$ cat config.mk
export PLATFORM = asap7
export DESIGN_NAME = fetch_unit
export DESIGN_NICKNAME = d
export VERILOG_FILES = /design/src/rtl/cable_pkg.sv /design/src/rtl/instr_fifo.sv /design/src/rtl/fetch_unit.sv
export SDC_FILE = /design/constraint.sdc
export NUM_CORES = 1
export LEC_CHECK = 0
export BUFFER_PORTS_ARGS = -buffer_cell BUFx2_ASAP7_75t_R
export CORE_ASPECT_RATIO = 0.7
export CORE_UTILIZATION = 40
export CORNER = BC
export CTS_BUF_LIST = BUFx16f_ASAP7_75t_R
export CTS_CLUSTER_DIAMETER = 20
export CTS_CLUSTER_SIZE = 28
export DETAILED_ROUTE_END_ITERATION = 16
export PLACE_DENSITY = 0.61
export SETUP_SLACK_MARGIN = 50.0
export SKIP_LAST_GASP = 1
export SYNTH_ARGS = -nofsm -noshare
export SYNTH_HDL_FRONTEND = slang
export SYNTH_SLANG_ARGS = --single-unit
$ cat constraint.sdc
# times in ps, capacitances in fF
create_clock -name i_clk -period 785 [get_ports i_clk]
set_input_delay 78.5 -clock i_clk [delete_from_list [all_inputs] [get_ports i_clk]]
set_output_delay 78.5 -clock i_clk [all_outputs]
set_load 2 [all_outputs]
$ cat src/rtl/cable_pkg.sv
// Shared types and constants for the instruction-fetch slice.
package cable_pkg;

    localparam int INSTR_BYTES = 4;

    typedef enum logic [0:0] {
        FETCH_RUN   = 1'b0,
        FETCH_FAULT = 1'b1
    } fetch_state_e;

    typedef struct packed {
        logic        valid;
        logic [31:0] addr;
    } imem_req_t;

    typedef struct packed {
        logic        valid;
        logic [31:0] instruction;
        logic [31:0] pc;
    } fetch_out_t;

    typedef struct packed {
        logic [31:0] instruction;
        logic [31:0] pc;
    } fetch_entry_t;

endpackage

$ cat src/rtl/instr_fifo.sv
// Synchronous FIFO with flush; combinational head, registered storage.
module instr_fifo #(
    parameter int DEPTH = 4,
    parameter int WIDTH = 64
) (
    input  logic                   clk,
    input  logic                   rst_n,
    input  logic                   flush,
    input  logic                   push,
    input  logic [WIDTH-1:0]       push_data,
    input  logic                   pop,
    output logic [WIDTH-1:0]       head,
    output logic                   full,
    output logic                   empty,
    output logic [$clog2(DEPTH):0] count
);

    localparam int AW = $clog2(DEPTH);

    logic [WIDTH-1:0] mem [DEPTH];
    logic [AW:0]      wr_ptr;
    logic [AW:0]      rd_ptr;
    logic             do_push;
    logic             do_pop;

    assign count   = wr_ptr - rd_ptr;
    assign full    = (count == (AW + 1)'(DEPTH));
    assign empty   = (count == '0);
    assign head    = mem[rd_ptr[AW-1:0]];
    assign do_pop  = pop && !empty;
    assign do_push = push && (!full || do_pop);

    // NOTE: sequential state uses <= so every flop samples pre-edge values.
    always_ff @(posedge clk) begin
        if (!rst_n || flush) begin
            wr_ptr <= '0;
            rd_ptr <= '0;
        end else begin
            if (do_push) wr_ptr <= wr_ptr + 1'b1;
            if (do_pop)  rd_ptr <= rd_ptr + 1'b1;
        end
    end

    // NOTE: storage is not reset; the pointers alone define which entries are live.
    always_ff @(posedge clk) begin
        if (do_push) mem[wr_ptr[AW-1:0]] <= push_data;
    end

endmodule

$ cat src/rtl/fetch_unit.sv
// Instruction fetch stage: credit-limited in-order imem reads feeding a prefetch queue.
module fetch_unit
    import cable_pkg::*;
#(
    parameter logic [31:0] RESET_PC   = 32'h0000_0000,
    parameter int          FIFO_DEPTH = 4
) (
    input  logic        i_clk,
    input  logic        i_rst_n,
    output logic        o_imem_req_valid,
    output logic [31:0] o_imem_req_addr,
    input  logic        i_imem_req_ready,
    input  logic        i_imem_rsp_valid,
    input  logic [31:0] i_imem_rsp_data,
    output logic        o_instr_valid,
    output logic [31:0] o_instruction,
    output logic [31:0] o_pc,
    input  logic        i_instr_ready,
    input  logic        i_redirect,
    input  logic [31:0] i_redirect_pc,
    output logic        o_fault
);

    localparam int CW = $clog2(FIFO_DEPTH) + 1;
    localparam int SW = CW + 2;

    fetch_state_e state;
    fetch_state_e state_next;
    logic [31:0]  fetch_pc;
    logic [CW:0]  drop;
    logic [CW:0]  outstanding;
    logic [SW-1:0] credit_used;
    imem_req_t    req;
    fetch_out_t   out;
    logic         fault;

    logic         accept;
    logic         rsp_take;
    logic         rsp_live;

    fetch_entry_t q_in;
    fetch_entry_t q_head;
    logic         q_pop;
    logic         q_full;
    logic         q_empty;
    logic [CW-1:0] q_count;

    logic [31:0]  p_head;
    logic         p_full;
    logic         p_empty;
    logic [CW-1:0] p_count;

    // Outstanding requests are the live ones in the PC queue plus those marked for discard.
    assign outstanding = drop + {1'b0, p_count};
    assign credit_used = SW'(q_count) + SW'(outstanding);
    assign accept      = req.valid && i_imem_req_ready;
    assign rsp_take    = i_imem_rsp_valid && (outstanding != '0);
    assign rsp_live    = rsp_take && !i_redirect && (drop == '0) && !p_empty;
    assign q_in        = {i_imem_rsp_data, p_head};
    assign q_pop       = out.valid && i_instr_ready && !i_redirect;

    instr_fifo #(.DEPTH(FIFO_DEPTH), .WIDTH($bits(fetch_entry_t))) u_prefetch_q (
        .clk       (i_clk),
        .rst_n     (i_rst_n),
        .flush     (i_redirect),
        .push      (rsp_live),
        .push_data (q_in),
        .pop       (q_pop),
        .head      (q_head),
        .full      (q_full),
        .empty     (q_empty),
        .count     (q_count)
    );

    instr_fifo #(.DEPTH(FIFO_DEPTH), .WIDTH(32)) u_pc_q (
        .clk       (i_clk),
        .rst_n     (i_rst_n),
        .flush     (i_redirect),
        .push      (accept),
        .push_data (fetch_pc),
        .pop       (rsp_live),
        .head      (p_head),
        .full      (p_full),
        .empty     (p_empty),
        .count     (p_count)
    );

    always_ff @(posedge i_clk) begin
        if (!i_rst_n) state <= FETCH_RUN;
        else          state <= state_next;
    end

    always_comb begin
        state_next = state;
        if (i_redirect) begin
            state_next = (i_redirect_pc[1:0] != 2'b00) ? FETCH_FAULT : FETCH_RUN;
        end
    end

    // NOTE: every output gets a default first so no path leaves a latch behind.
    always_comb begin
        req             = '0;
        out             = '0;
        fault           = (state == FETCH_FAULT);
        req.valid       = i_rst_n && (state == FETCH_RUN) && !i_redirect
                          && (credit_used < SW'(FIFO_DEPTH));
        req.addr        = fetch_pc;
        out.valid       = (state == FETCH_RUN) && !q_empty;
        out.instruction = out.valid ? q_head.instruction : '0;
        out.pc          = out.valid ? q_head.pc : fetch_pc;
    end

    // A redirect turns everything still in flight into responses to discard.
    always_ff @(posedge i_clk) begin
        if (!i_rst_n) begin
            fetch_pc <= RESET_PC;
            drop     <= '0;
        end else if (i_redirect) begin
            fetch_pc <= i_redirect_pc;
            drop     <= outstanding - {{CW{1'b0}}, rsp_take};
        end else begin
            if (accept)                    fetch_pc <= fetch_pc + 32'(INSTR_BYTES);
            if (rsp_take && drop != '0)    drop     <= drop - 1'b1;
        end
    end

    assign o_imem_req_valid = req.valid;
    assign o_imem_req_addr  = req.addr;
    assign o_instr_valid    = out.valid;
    assign o_instruction    = out.instruction;
    assign o_pc             = out.pc;
    assign o_fault          = fault;

    a_no_overflow: assert property (@(posedge i_clk) disable iff (!i_rst_n)
        !(rsp_live && q_full && !q_pop));
    a_pcq_no_overflow: assert property (@(posedge i_clk) disable iff (!i_rst_n)
        !(accept && p_full));
    a_rsp_expected: assert property (@(posedge i_clk) disable iff (!i_rst_n)
        !(i_imem_rsp_valid && outstanding == '0));

endmodule
* Word-level counts from Yosys, hierarchy flattened
Memories as Yosys holds them, arrays and structs flattened. A register that Yosys moved wholly into a read port is not among the register bits.
Cells that the tools add are included.
** Storage, ports and cells
- Memories :: 2
- Register bits after elaboration :: 49
- Memory bits (writable) :: 384
- Logic and storage cells :: 72
** Memory list
- u_prefetch_q.mem :: depth 4, width 64, read ports 1, clocked after Yosys merged registers in 1, write ports 1, line instr_fifo.sv:20 : logic [WIDTH-1:0] mem [DEPTH];
- u_pc_q.mem :: depth 4, width 32, read ports 1, clocked after Yosys merged registers in 1, write ports 1, line instr_fifo.sv:20
** Operators by class
- Bitwise gates (word level) :: 1
- $add $sub $neg :: 11
- Muxes and demuxes :: 15
- Reductions and logical operators :: 33
- Magnitude comparators :: 1
- Equality and inequality tests :: 2
** Operator list (count)
- 32-bit 2-to-1 mux :: 4
- 32-bit by 3-bit adder with 32-bit output, second input constant :: 1
- 1-bit logical AND :: 16
- 3-bit by 1-bit adder with 3-bit output, second input constant :: 4
- 2-bit 2-to-1 mux :: 4
- 4-bit 2-to-1 mux :: 2
- 4-bit nonzero test :: 2
- 3-bit equality test, second input constant :: 2
- 1-bit logical NOT :: 6
- 3-bit logical NOT :: 2
- 2-bit nonzero test :: 3
- 3-bit subtractor :: 2
- 3-bit by 4-bit adder with 5-bit output :: 1
- 5-bit by 3-bit < comparator with 1-bit output, second input constant :: 1
- 1-bit 2-to-1 mux :: 5
- 4-bit by 3-bit adder with 4-bit output :: 1
- 4-bit logical NOT :: 1
- 4-bit by 1-bit subtractor with 4-bit output :: 1
- 4-bit by 1-bit subtractor with 4-bit output, second input constant :: 1
- 1-bit logical OR :: 3
- 1-bit inverter :: 1

* Depth between registers and ports, before layout
Gate-level depths: netlist of run 1.
- Depth in word-level cells :: 12
- Gate-level depth with buffers :: 17
- Depth with buffers taken out :: 13

* By module
Synthesis of run 1 repeated with hierarchy kept, for this count alone.
** Unflattened totals
- Cells, all modules :: 2516
- Area total of the unflattened synthesis :: 318.179 µm²
** Modules (own cells, without submodules)
- instr_fifo at u_prefetch_q :: area an instance 178.940 µm², cells an instance 1367, seq. area each 76.982 µm², instances 1
- instr_fifo at u_pc_q :: area an instance 91.679 µm², cells an instance 715, seq. area each 39.658 µm², instances 1
- fetch_unit :: area an instance 47.560 µm², cells an instance 434, seq. area each 10.789 µm², instances 1

* Worst setup path after synthesis of run 1
No wires, ideal clock.
- Kind :: reg2reg
- Start point :: register u_pc_q.wr_ptr[0]
- End point :: memory u_prefetch_q.mem[1][55]
- Data arrival time :: 427.1 ps
- Clock period less this slack :: 442.2 ps
- Stages on the path, launching flop included :: 18
- Path buffers :: 5
- Slack :: 342.8 ps
- Path through :: DFFHQNx1 -> BUFx2 -> BUFx2 -> AND2x2 -> FAx1 -> XNOR2x1 -> XNOR2x2 -> INVx1 -> FAx1 -> AND2x2 -> NAND2x1 -> OAI21x1 -> OR4x1 -> BUFx3 -> BUFx6f -> BUFx12f -> NAND2x1 -> OA21x2
** On the way
- Longest elaborated chain between the ends :: 10
** RTL lines
- start: declaration :: line instr_fifo.sv:21 : logic [AW:0] wr_ptr;
- start signal: assignment :: line instr_fifo.sv:39 : if (do_push) wr_ptr <= wr_ptr + 1'b1;
- 3-bit subtractor * :: line instr_fifo.sv:26 : assign count = wr_ptr - rd_ptr;
- 4-bit by 3-bit adder with 4-bit output :: line fetch_unit.sv:54 : assign outstanding = drop + {1'b0, p_count};
- 4-bit nonzero test :: line fetch_unit.sv:57 : assign rsp_take = i_imem_rsp_valid && (outstanding != '0);
- 1-bit logical AND :: line fetch_unit.sv:57
- 1-bit logical AND (2 in series) :: line fetch_unit.sv:58 : assign rsp_live = rsp_take && !i_redirect && (drop == '0) && !p_empty;
- 1-bit logical AND * :: line fetch_unit.sv:58
- 1-bit logical AND * :: line instr_fifo.sv:31 : assign do_push = push && (!full || do_pop);
- 1-bit 2-to-1 mux * :: line instr_fifo.sv:46 : if (do_push) mem[wr_ptr[AW-1:0]] <= push_data;
- 1-bit 2-to-1 mux (implied by the code) * :: line instr_fifo.sv:46
- end: declaration :: line instr_fifo.sv:20
Every way passes the cells marked *; elsewhere a longest branch is shown, timed or not.

* Worst setup path after layout of run 1
- Start point :: register u_pc_q.rd_ptr[0]
- End point :: memory u_pc_q.mem[0][29]
** On the way
- Longest elaborated chain between the ends :: 12
** RTL lines
- start: declaration :: line instr_fifo.sv:22 : logic [AW:0] rd_ptr;
- start signal: assignment :: line instr_fifo.sv:40 : if (do_pop) rd_ptr <= rd_ptr + 1'b1;
- 3-bit subtractor * :: line instr_fifo.sv:26
- parallel branches: the longest is 8 deep, another holds 3-bit by 4-bit adder with 5-bit output
- 1-bit logical AND * :: line instr_fifo.sv:31
- 1-bit 2-to-1 mux * :: line instr_fifo.sv:46
- 1-bit 2-to-1 mux (implied by the code) * :: line instr_fifo.sv:46
- end: declaration :: line instr_fifo.sv:20
Mark *: on every way between the ends.

==> metrics.log, run 1 <==
[metrics] fin worst setup slack: around 220 ps
[metrics] Net Sw Power: roughly 0.00047 W
[metrics] post-route clock period utilization: between 70% and 80%
[metrics] mean number of vias per cell: ~8.3
[metrics] cell chain of the critical path: INVx1 -> AND2x2 -> FAx1 -> FAx1 -> NOR2x1 -> OR5x1 -> NOR3x1 -> NAND2x1 -> OR4x1 -> BUFx3 -> AOI21x1
[metrics] Initial Util: around 41%
[metrics] library cell appearing most often on the critical path: FAx1
[metrics] Worst-path clk slew: approximately 23 ps
[metrics] Fin Clk Skew: roughly 8.6 ps
[metrics] number of nets produced by synthesis: 2553
[metrics] total area of multi-input combinational cells: between 150 and 200 µm²
[metrics] count of max-cap constraint violations: 0
[metrics] Avg Cell Area, Syn: between 0.1 and 0.15 µm²
[metrics] H-tree depth: 1
[metrics] wire length of the first global-routing pass: 11300 µm
[metrics] Yosys reg bits: around 440
[metrics] CTS tree: built
[metrics] antenna cells: 0
[metrics] Design Power: roughly 0.0018 W
[metrics] post-route minimum period: between 500 and 600 ps
[metrics] Arr. time, crit path: slightly above 600 ps
[metrics] stage delay of the slowest cell on the critical path: between 100 and 150 ps
[metrics] share of synthesized area occupied by flip-flops and latches: around two fifths
[metrics] worst hold-check path type: primary input to flip-flop
[metrics] sum of net half-perimeters after detailed placement: 4920 µm
[metrics] DR WL/cell: about 2.8 µm
[metrics] CORE AREA: a little under 800 µm²
[metrics] largest fanout on the critical path: 22
[metrics] setup TNS after final layout: 0 ps
[metrics] total of hold buffers inserted after clock tree synthesis: 0
[metrics] Combinational Power Share: 16.2%
[metrics] layout-stage area growth over the synthesis result: 3.34%
[metrics] number of distinct library cells after synthesis: between 40 and 50
[metrics] Warnings, synthesis: 1
[metrics] Gate Count Post-Synth: ~2500
[metrics] Slew @ Worst Pin: 231 ps
[metrics] remaining max-slew budget at the tightest pin: about 28%
[metrics] WL M3: roughly 3500 µm
[metrics] required time of the critical path: 835 ps
[metrics] max-slew violation total from the final report: 0
[metrics] Internal Power: ~0.0013 W
[metrics] Reg power frac: about 55%
[metrics] post-CTS sizing: 0
[metrics] Post-Route WL: 7550 µm
[metrics] library cell with the largest summed area after synthesis: DFFHQNx1
[metrics] number of buffers added by the clock tree synthesis step: 19
[metrics] area share of the leading cell type in the synthesized netlist: roughly two fifths
[metrics] type of origin of the critical path: flip-flop
[metrics] fillcell total: between 3000 and 4000
[metrics] placement-stage worst setup slack: between 200 and 250 ps
[metrics] detailed-route via count: about 22000
[metrics] Clk network pwr share: about 29%
[metrics] clock tree sinks: 437
[metrics] leakage component of the power: around 230 nW
[metrics] switching power as a share of total power: a little over a quarter
[metrics] share of post-route cells with drive strength above 1: around a third
[metrics] largest voltage drop on the vdd net: just over 2 mV
[metrics] Power per Cell Area: about 5500 nW/µm²
[metrics] Routed M4 length: 721 µm
[metrics] area used by sequential logic in the layout: 127 µm²
[metrics] total standard cell area after synthesis: around 320 µm²
[metrics] clock insertion delay at the later pin of the skew report: around 63 ps
[metrics] post-layout net count: 2551
[metrics] height of the die: ~26 µm
[metrics] setup-violating endpoint count in the final report: 0
[metrics] Core Util, Final: a little over two fifths
[metrics] CP delay by family, top: simple AND/OR/NAND/NOR gates
[metrics] Fin. Hold Viols: 0
[metrics] Critical Path End Type: flip-flop
[metrics] cell with the biggest individual delay on the critical path: OR4x1
[metrics] via count of the first global-routing pass: between 20000 and 25000
[metrics] final weighted congestion in routability-driven placement: between 0.5 and 0.6
[metrics] count of port buffers added during placement: 168
[metrics] length of routed wiring on M2: 3150 µm
[metrics] initial detailed-routing violation count: between 400 and 500
[metrics] maximum number of pins on one net before global-route repair: 123
[metrics] DRC violation count after routing: 0
[metrics] remaining global-route overflow: 0
[metrics] Die X-Extent: about 36 µm
[metrics] All-Layer GR Usage: ~10%
[metrics] Total Die Area: 907 µm²
[metrics] Max Fclk: approximately 1800 MHz
[metrics] row count: 86
[metrics] number of top-level design ports: 169
[metrics] Root Buffer: BUFx16f
[metrics] Max Root-Sink Buffers: 3
[metrics] number of buffers inserted to repair setup after CTS: 0
[metrics] most area-consuming cells after synthesis: DFFHQNx1 (40%), AOI21x1 (8.5%), OA21x2 (7.1%)
[metrics] outcome: complete, no violations
[metrics] number of routed nets with antenna violations: 0
[metrics] setup slack, reg-to-reg: 216 ps
[metrics] number of detailed-route iterations in the first pass: 4
[metrics] hold slack final: approximately 30 ps
[metrics] startpoint-to-endpoint class of the critical path: flip-flop to flip-flop
[metrics] setup repair after global routing missed its margin: false
[metrics] buffering stage count on the worst path with inverters included: 2
[metrics by stage]
step	area [µm²]	cells
finish	326	2698
global route	326	2698
CTS	326	2697
detailed placement	319	2671
global placement	319	2671
floorplan	316	2479
[placed cells by master, fill, tap and decap left out, types with 14 or more instances in the layout]
cell type  netlist  final
AND2x2         217    217
AND3x1          63     63
AND4x1          37     37
AND5x1          39     39
AO21x1         140    140
AO32x1          17     17
AOI21x1        229    229
BUFx16f          0     20
BUFx2          162    168
BUFx3           42     22
DFFHQNx1       437    435
INVx1          252    257
NAND2x1        240    240
NOR2x1          50     50
OA211x2        168    168
OA21x2         218    218
OR3x1           50     50
OR4x1           17     14
[kinds of logic after synthesis]
group	Yosys count	synth area share, %
AO/OA/AOI/OAI	805	27.7
AND/OR/NAND/NOR	740	21.4
buffers and inverters	472	9.18
flip-flops	437	40.4
XOR/XNOR	21	1.09
adder cells (fa/ha/maj)	4	0.259
[worst reg2reg max path: stages (launching register included)]
cell	delay (ps)
DFFHQNx1	50
INVx1	16
AND2x2	19
FAx1	49
FAx1	84
NOR2x1	23
OR5x1	40
NOR3x1	37
NAND2x1	68
OR4x1	101
BUFx3	53
AOI21x1	18
[final timing paths]
path                         endpoint  cells after the start              start
setup / recovery    u_pc_q.mem[0][29]                     11   u_pc_q.rd_ptr[0]
hold reg to reg     u_pc_q.mem[1][11]                      1  u_pc_q.mem[1][11]
hold / removal    o_imem_req_addr[12]                      2  i_redirect_pc[12]
setup reg to reg    u_pc_q.mem[0][29]                     11   u_pc_q.rd_ptr[0]
[power groups by stage]
| stage | Combinational (W) | Clock (W) | Sequential, W |
|---|---|---|---|
| floorplan | 0.000250 | 0 | 0.00100 |
| global placement | 0.000285 | 0 | 0.00101 |
| detailed placement | 0.000287 | 0 | 0.00101 |
| CTS | 0.000288 | 0.000515 | 0.000981 |
| global route | 0.000301 | 0.000536 | 0.000982 |
| finish | 0.000288 | 0.000511 | 0.000979 |
[flip-flops by register name, indices dropped and copies added, names as in the netlist, named ones only]
name,cells
u_pc_q.wr_ptr,3
u_prefetch_q.wr_ptr,3
u_pc_q.mem,128
o_fault,1
drop,4
u_prefetch_q.rd_ptr,3
u_pc_q.rd_ptr,3
o_imem_req_addr,32
u_prefetch_q.mem,256
[routing by layer]
metal	share of wire (%)	vias to the layer above	track usage, %
M1	-	8345	-
M2	42	12511	24.4
M3	46	1229	18.9
M4	9.6	204	2.75
M5	2.7	0	1.49
M6	0	0	0
M7	0	-	0
[cell usage after synthesis (all sizes together)]
master / number
NOR2: 50
OAI21: 10
OR3: 51
AO32: 18
AOI22: 2
AO22: 13
OA31: 1
AOI21: 229
NAND3: 2
AO21: 140
AND2: 218
NOR3: 3
AND5: 39
OR5: 6
XOR2: 3
DFFHQN: 437
AND3: 64
AOI211: 2
AOI221: 1
XNOR2: 18
INV: 253
FA: 4
AND4: 38
OR2: 11
OA211: 168
BUF: 219
OA21: 218
OR4: 17
AO221: 3
NAND2: 241
[area by class of cell]
cell class	instances	share of cell area, %
Multi-Input combinational cell	1570	48.9
Sequential cell	437	39.1
Timing Repair Buffer	196	4.67
Inverter	253	3.40
Tap cell	216	1.93
Clock buffer	19	1.87
Clock inverter	7	0.179
Note: power is estimated with default switching activity, not from simulation.
==> run 2, diff against run 1 <==
clock period = 555 ps   (was 785 ps; I/O delays follow)
==> run 2 against run 1 <==
Compared with the run above:
- worst hold slack worse by 22 ps
- die area stayed put
- critical path depth is 1 higher
- power is 41% higher
- setup slack worse by 160 ps
- combinational power is 42% higher
- first-iteration DRC count is 13% lower
- clock skew hardly changed
- sequential power is 41% higher
- highest routed layer is now M6
- clock power is 41% higher
==> metrics.log, run 2 (synthesis gave the netlist of run 1 again) <==
[metrics] outcome: complete, no violations
[metrics] Design Power: 0.00251 W (+41%)
[metrics] post-route clock period utilization: 89.3% (+17 points)
[metrics] count of max-cap constraint violations: 0 (unchanged)
[metrics] fillcell total: 3768 (-0.63%)
[metrics] WHS Path Cells: 2 (unchanged)
[metrics] max-slew violation total from the final report: 0 (unchanged)
[metrics] largest fanout on the critical path: 68 (+210%)
[metrics] layout-stage area growth over the synthesis result: 4.14%
[metrics] remaining global-route overflow: 0 (unchanged)
[metrics] CTS tree: built
[metrics] clock insertion delay at the later pin of the skew report: 62 ps (about the same)
[metrics] Arr. time, crit path: 550 ps (-68 ps)
[metrics] r2r startpoint: u_pc_q.rd_ptr[0]
[metrics] share of post-route cells with drive strength above 1: 35.4% (+0.63 points)
[metrics] type of origin of the critical path: flip-flop
[metrics] Critical Path End Type: flip-flop
[metrics] Max Root-Sink Buffers: 3 (unchanged)
[metrics] row count: 86 (unchanged)
[metrics] Power per Cell Area: 7650 nW/µm² (+40%)
[metrics] setup-violating endpoint count in the final report: 0 (unchanged)
[metrics] wire length of the first global-routing pass: 11200 µm (-1.0%)
[metrics] CORE AREA: 779 µm² (unchanged)
[metrics] H-tree depth: 1 (unchanged)
[metrics] Total Die Area: 907 µm² (unchanged)
[metrics] worst hold-check path type: primary input to flip-flop
[metrics] Hold Path End: o_imem_req_addr[26]
[metrics] mean number of vias per cell: 8.18 (-0.93%)
[metrics] Initial Util: 40.5% (unchanged)
[metrics] maximum number of pins on one net before global-route repair: 73 (-41%)
[metrics] startpoint-to-endpoint class of the critical path: flip-flop to flip-flop
[metrics] number of flip-flops in the largest register: 256 (unchanged)
[metrics] area used by sequential logic in the layout: 127 µm² (unchanged)
[metrics] Root Buffer: BUFx16f
[metrics] final weighted congestion in routability-driven placement: 0.557 (+0.18%)
[metrics] All-Layer GR Usage: 9.70% (-0.070 points)
[metrics] clock tree sinks: 437 (unchanged)
[metrics] Die X-Extent: 35.6 µm (unchanged)
[metrics] Worst-path clk slew: 16 ps (-7 ps)
[metrics] Fin. Hold Viols: 0 (unchanged)
[metrics] sum of net half-perimeters after detailed placement: 5060 µm (+2.8%)
[metrics] critical register-to-register path endpoint: u_pc_q.mem[0][3]
[metrics] Hold Crit Start: i_redirect_pc[26]
[metrics] number of routed nets with antenna violations: 0 (unchanged)
[metrics] height of the die: 25.5 µm (unchanged)
[metrics] number of top-level design ports: 169 (unchanged)
[metrics] detailed-route via count: 22278 (-0.049%)
[metrics] Max Fclk: 2020 MHz (+15%)
[metrics] leakage component of the power: 235 nW (+1.7%)
[metrics] initial detailed-routing violation count: 423 (-13%)
[metrics] count of port buffers added during placement: 168 (unchanged)
[metrics] worst reg-to-reg path cell count: 12 (+1)
[metrics] via count of the first global-routing pass: 19986 (-0.91%)
[metrics] required time of the critical path: 610 ps (-225 ps)
[metrics] post-layout net count: 2575 (+0.94%)
[metrics] setup repair after global routing missed its margin: false
[metrics] commonest non-fill, non-tap cell in the layout: DFFHQNx1
[metrics] number of detailed-route iterations in the first pass: 4 (unchanged)
[metrics] largest voltage drop on the vdd net: 2.99 mV (+46%)
[metrics] antenna cells: 0 (unchanged)
[metrics] Fin Clk Skew: 8.61 ps (+0.00182 ps)
[metrics] DRC violation count after routing: 0 (unchanged)
[metrics] number of buffers added by the clock tree synthesis step: 19 (unchanged)
[metrics] leading cell types in the layout, fill and taps excluded: DFFHQNx1 (435), INVx1 (257), NAND2x1 (240)
[metrics] post-route minimum period: 495 ps (-73.7 ps)
[metrics] total area of multi-input combinational cells: 159 µm² (unchanged)
[metrics] Post-Route WL: 7520 µm (-0.37%)
[metrics] setup TNS after final layout: 0 ps (unchanged)
[metrics] setup slack, reg-to-reg: 60 ps (-156 ps)
[metrics] Slew @ Worst Pin: 231 ps (+0.501 ps)
[metrics] DR WL/cell: 2.76 µm (-1.2%)
[metrics] remaining max-slew budget at the tightest pin: 27.8% (-0.16 points)
[run 2: layout make-up]
class / instances / area share (%)
clock buffers: 19 / 1.85
clock inverters: 7 / 0.177
inverters: 253 / 3.38
multi-input cells: 1570 / 48.5
flip-flops and latches: 437 / 38.8
well taps: 216 / 1.92
repair buffers: 220 / 5.39
[run 2: worst max-delay path, stage by stage (launching register included)]
cell and delay [ps]:
DFFHQNx1 50, INVx1 16, AND2x2 19, FAx1 50
FAx1 88, AND2x2 35, NAND2x1 17, OAI21x1 33
NAND3x2 27, BUFx6f 22, BUFx3 42, AND5x1 36
AOI21x1 8
[run 2: worst max-delay path by stage]
stage	cells after the start	end	slack, ps	from
after floorplan	17	u_prefetch_q.mem[1][55]	113	u_pc_q.wr_ptr[0]
after global placement	14	u_prefetch_q.mem[1][62]	69	u_pc_q.rd_ptr[0]
after CTS	14	u_prefetch_q.mem[2][11]	62	u_pc_q.rd_ptr[0]
after detailed placement	15	u_pc_q.mem[0][3]	61	u_pc_q.rd_ptr[0]
after global routing	11	u_prefetch_q.mem[1][28]	53	u_pc_q.rd_ptr[0]
final	12	u_pc_q.mem[0][3]	60	u_pc_q.rd_ptr[0]
[run 2: where the power goes]
group          switching (W)  total, W  internal [W]
clock               0.000400  0.000719      0.000319
sequential         0.0000746   0.00138       0.00131
combinational       0.000184  0.000410      0.000226
[run 2: per-stage QoR]
step | area (µm²) | util [%] | setup WS [ps] | hold WS (ps) | cells
after floorplan | 316 | - | 113 | 34.0 | 2479
after global placement | 322 | 41.3 | 69.4 | 34.9 | 2694
after detailed placement | 322 | 41.3 | 60.7 | 35.6 | 2694
after CTS | 328 | 42.2 | 62.2 | 1.44 | 2720
after global routing | 329 | 42.2 | 52.8 | 3.59 | 2722
final | 329 | 42.2 | 59.6 | 8.42 | 2722
[run 2: routing by layer]
layer	GRT usage, %	wire (µm)
M7	0	0
M6	0.0888	6
M5	1.34	187
M4	2.19	682
M3	18.8	3440
M2	24.9	3200
[run 2: timing repair]
item	in CTS	in global routing
hold buffers	0	0
setup buffers	0	2
resized for setup	0	0
endpoints found under the setup margin	0	70
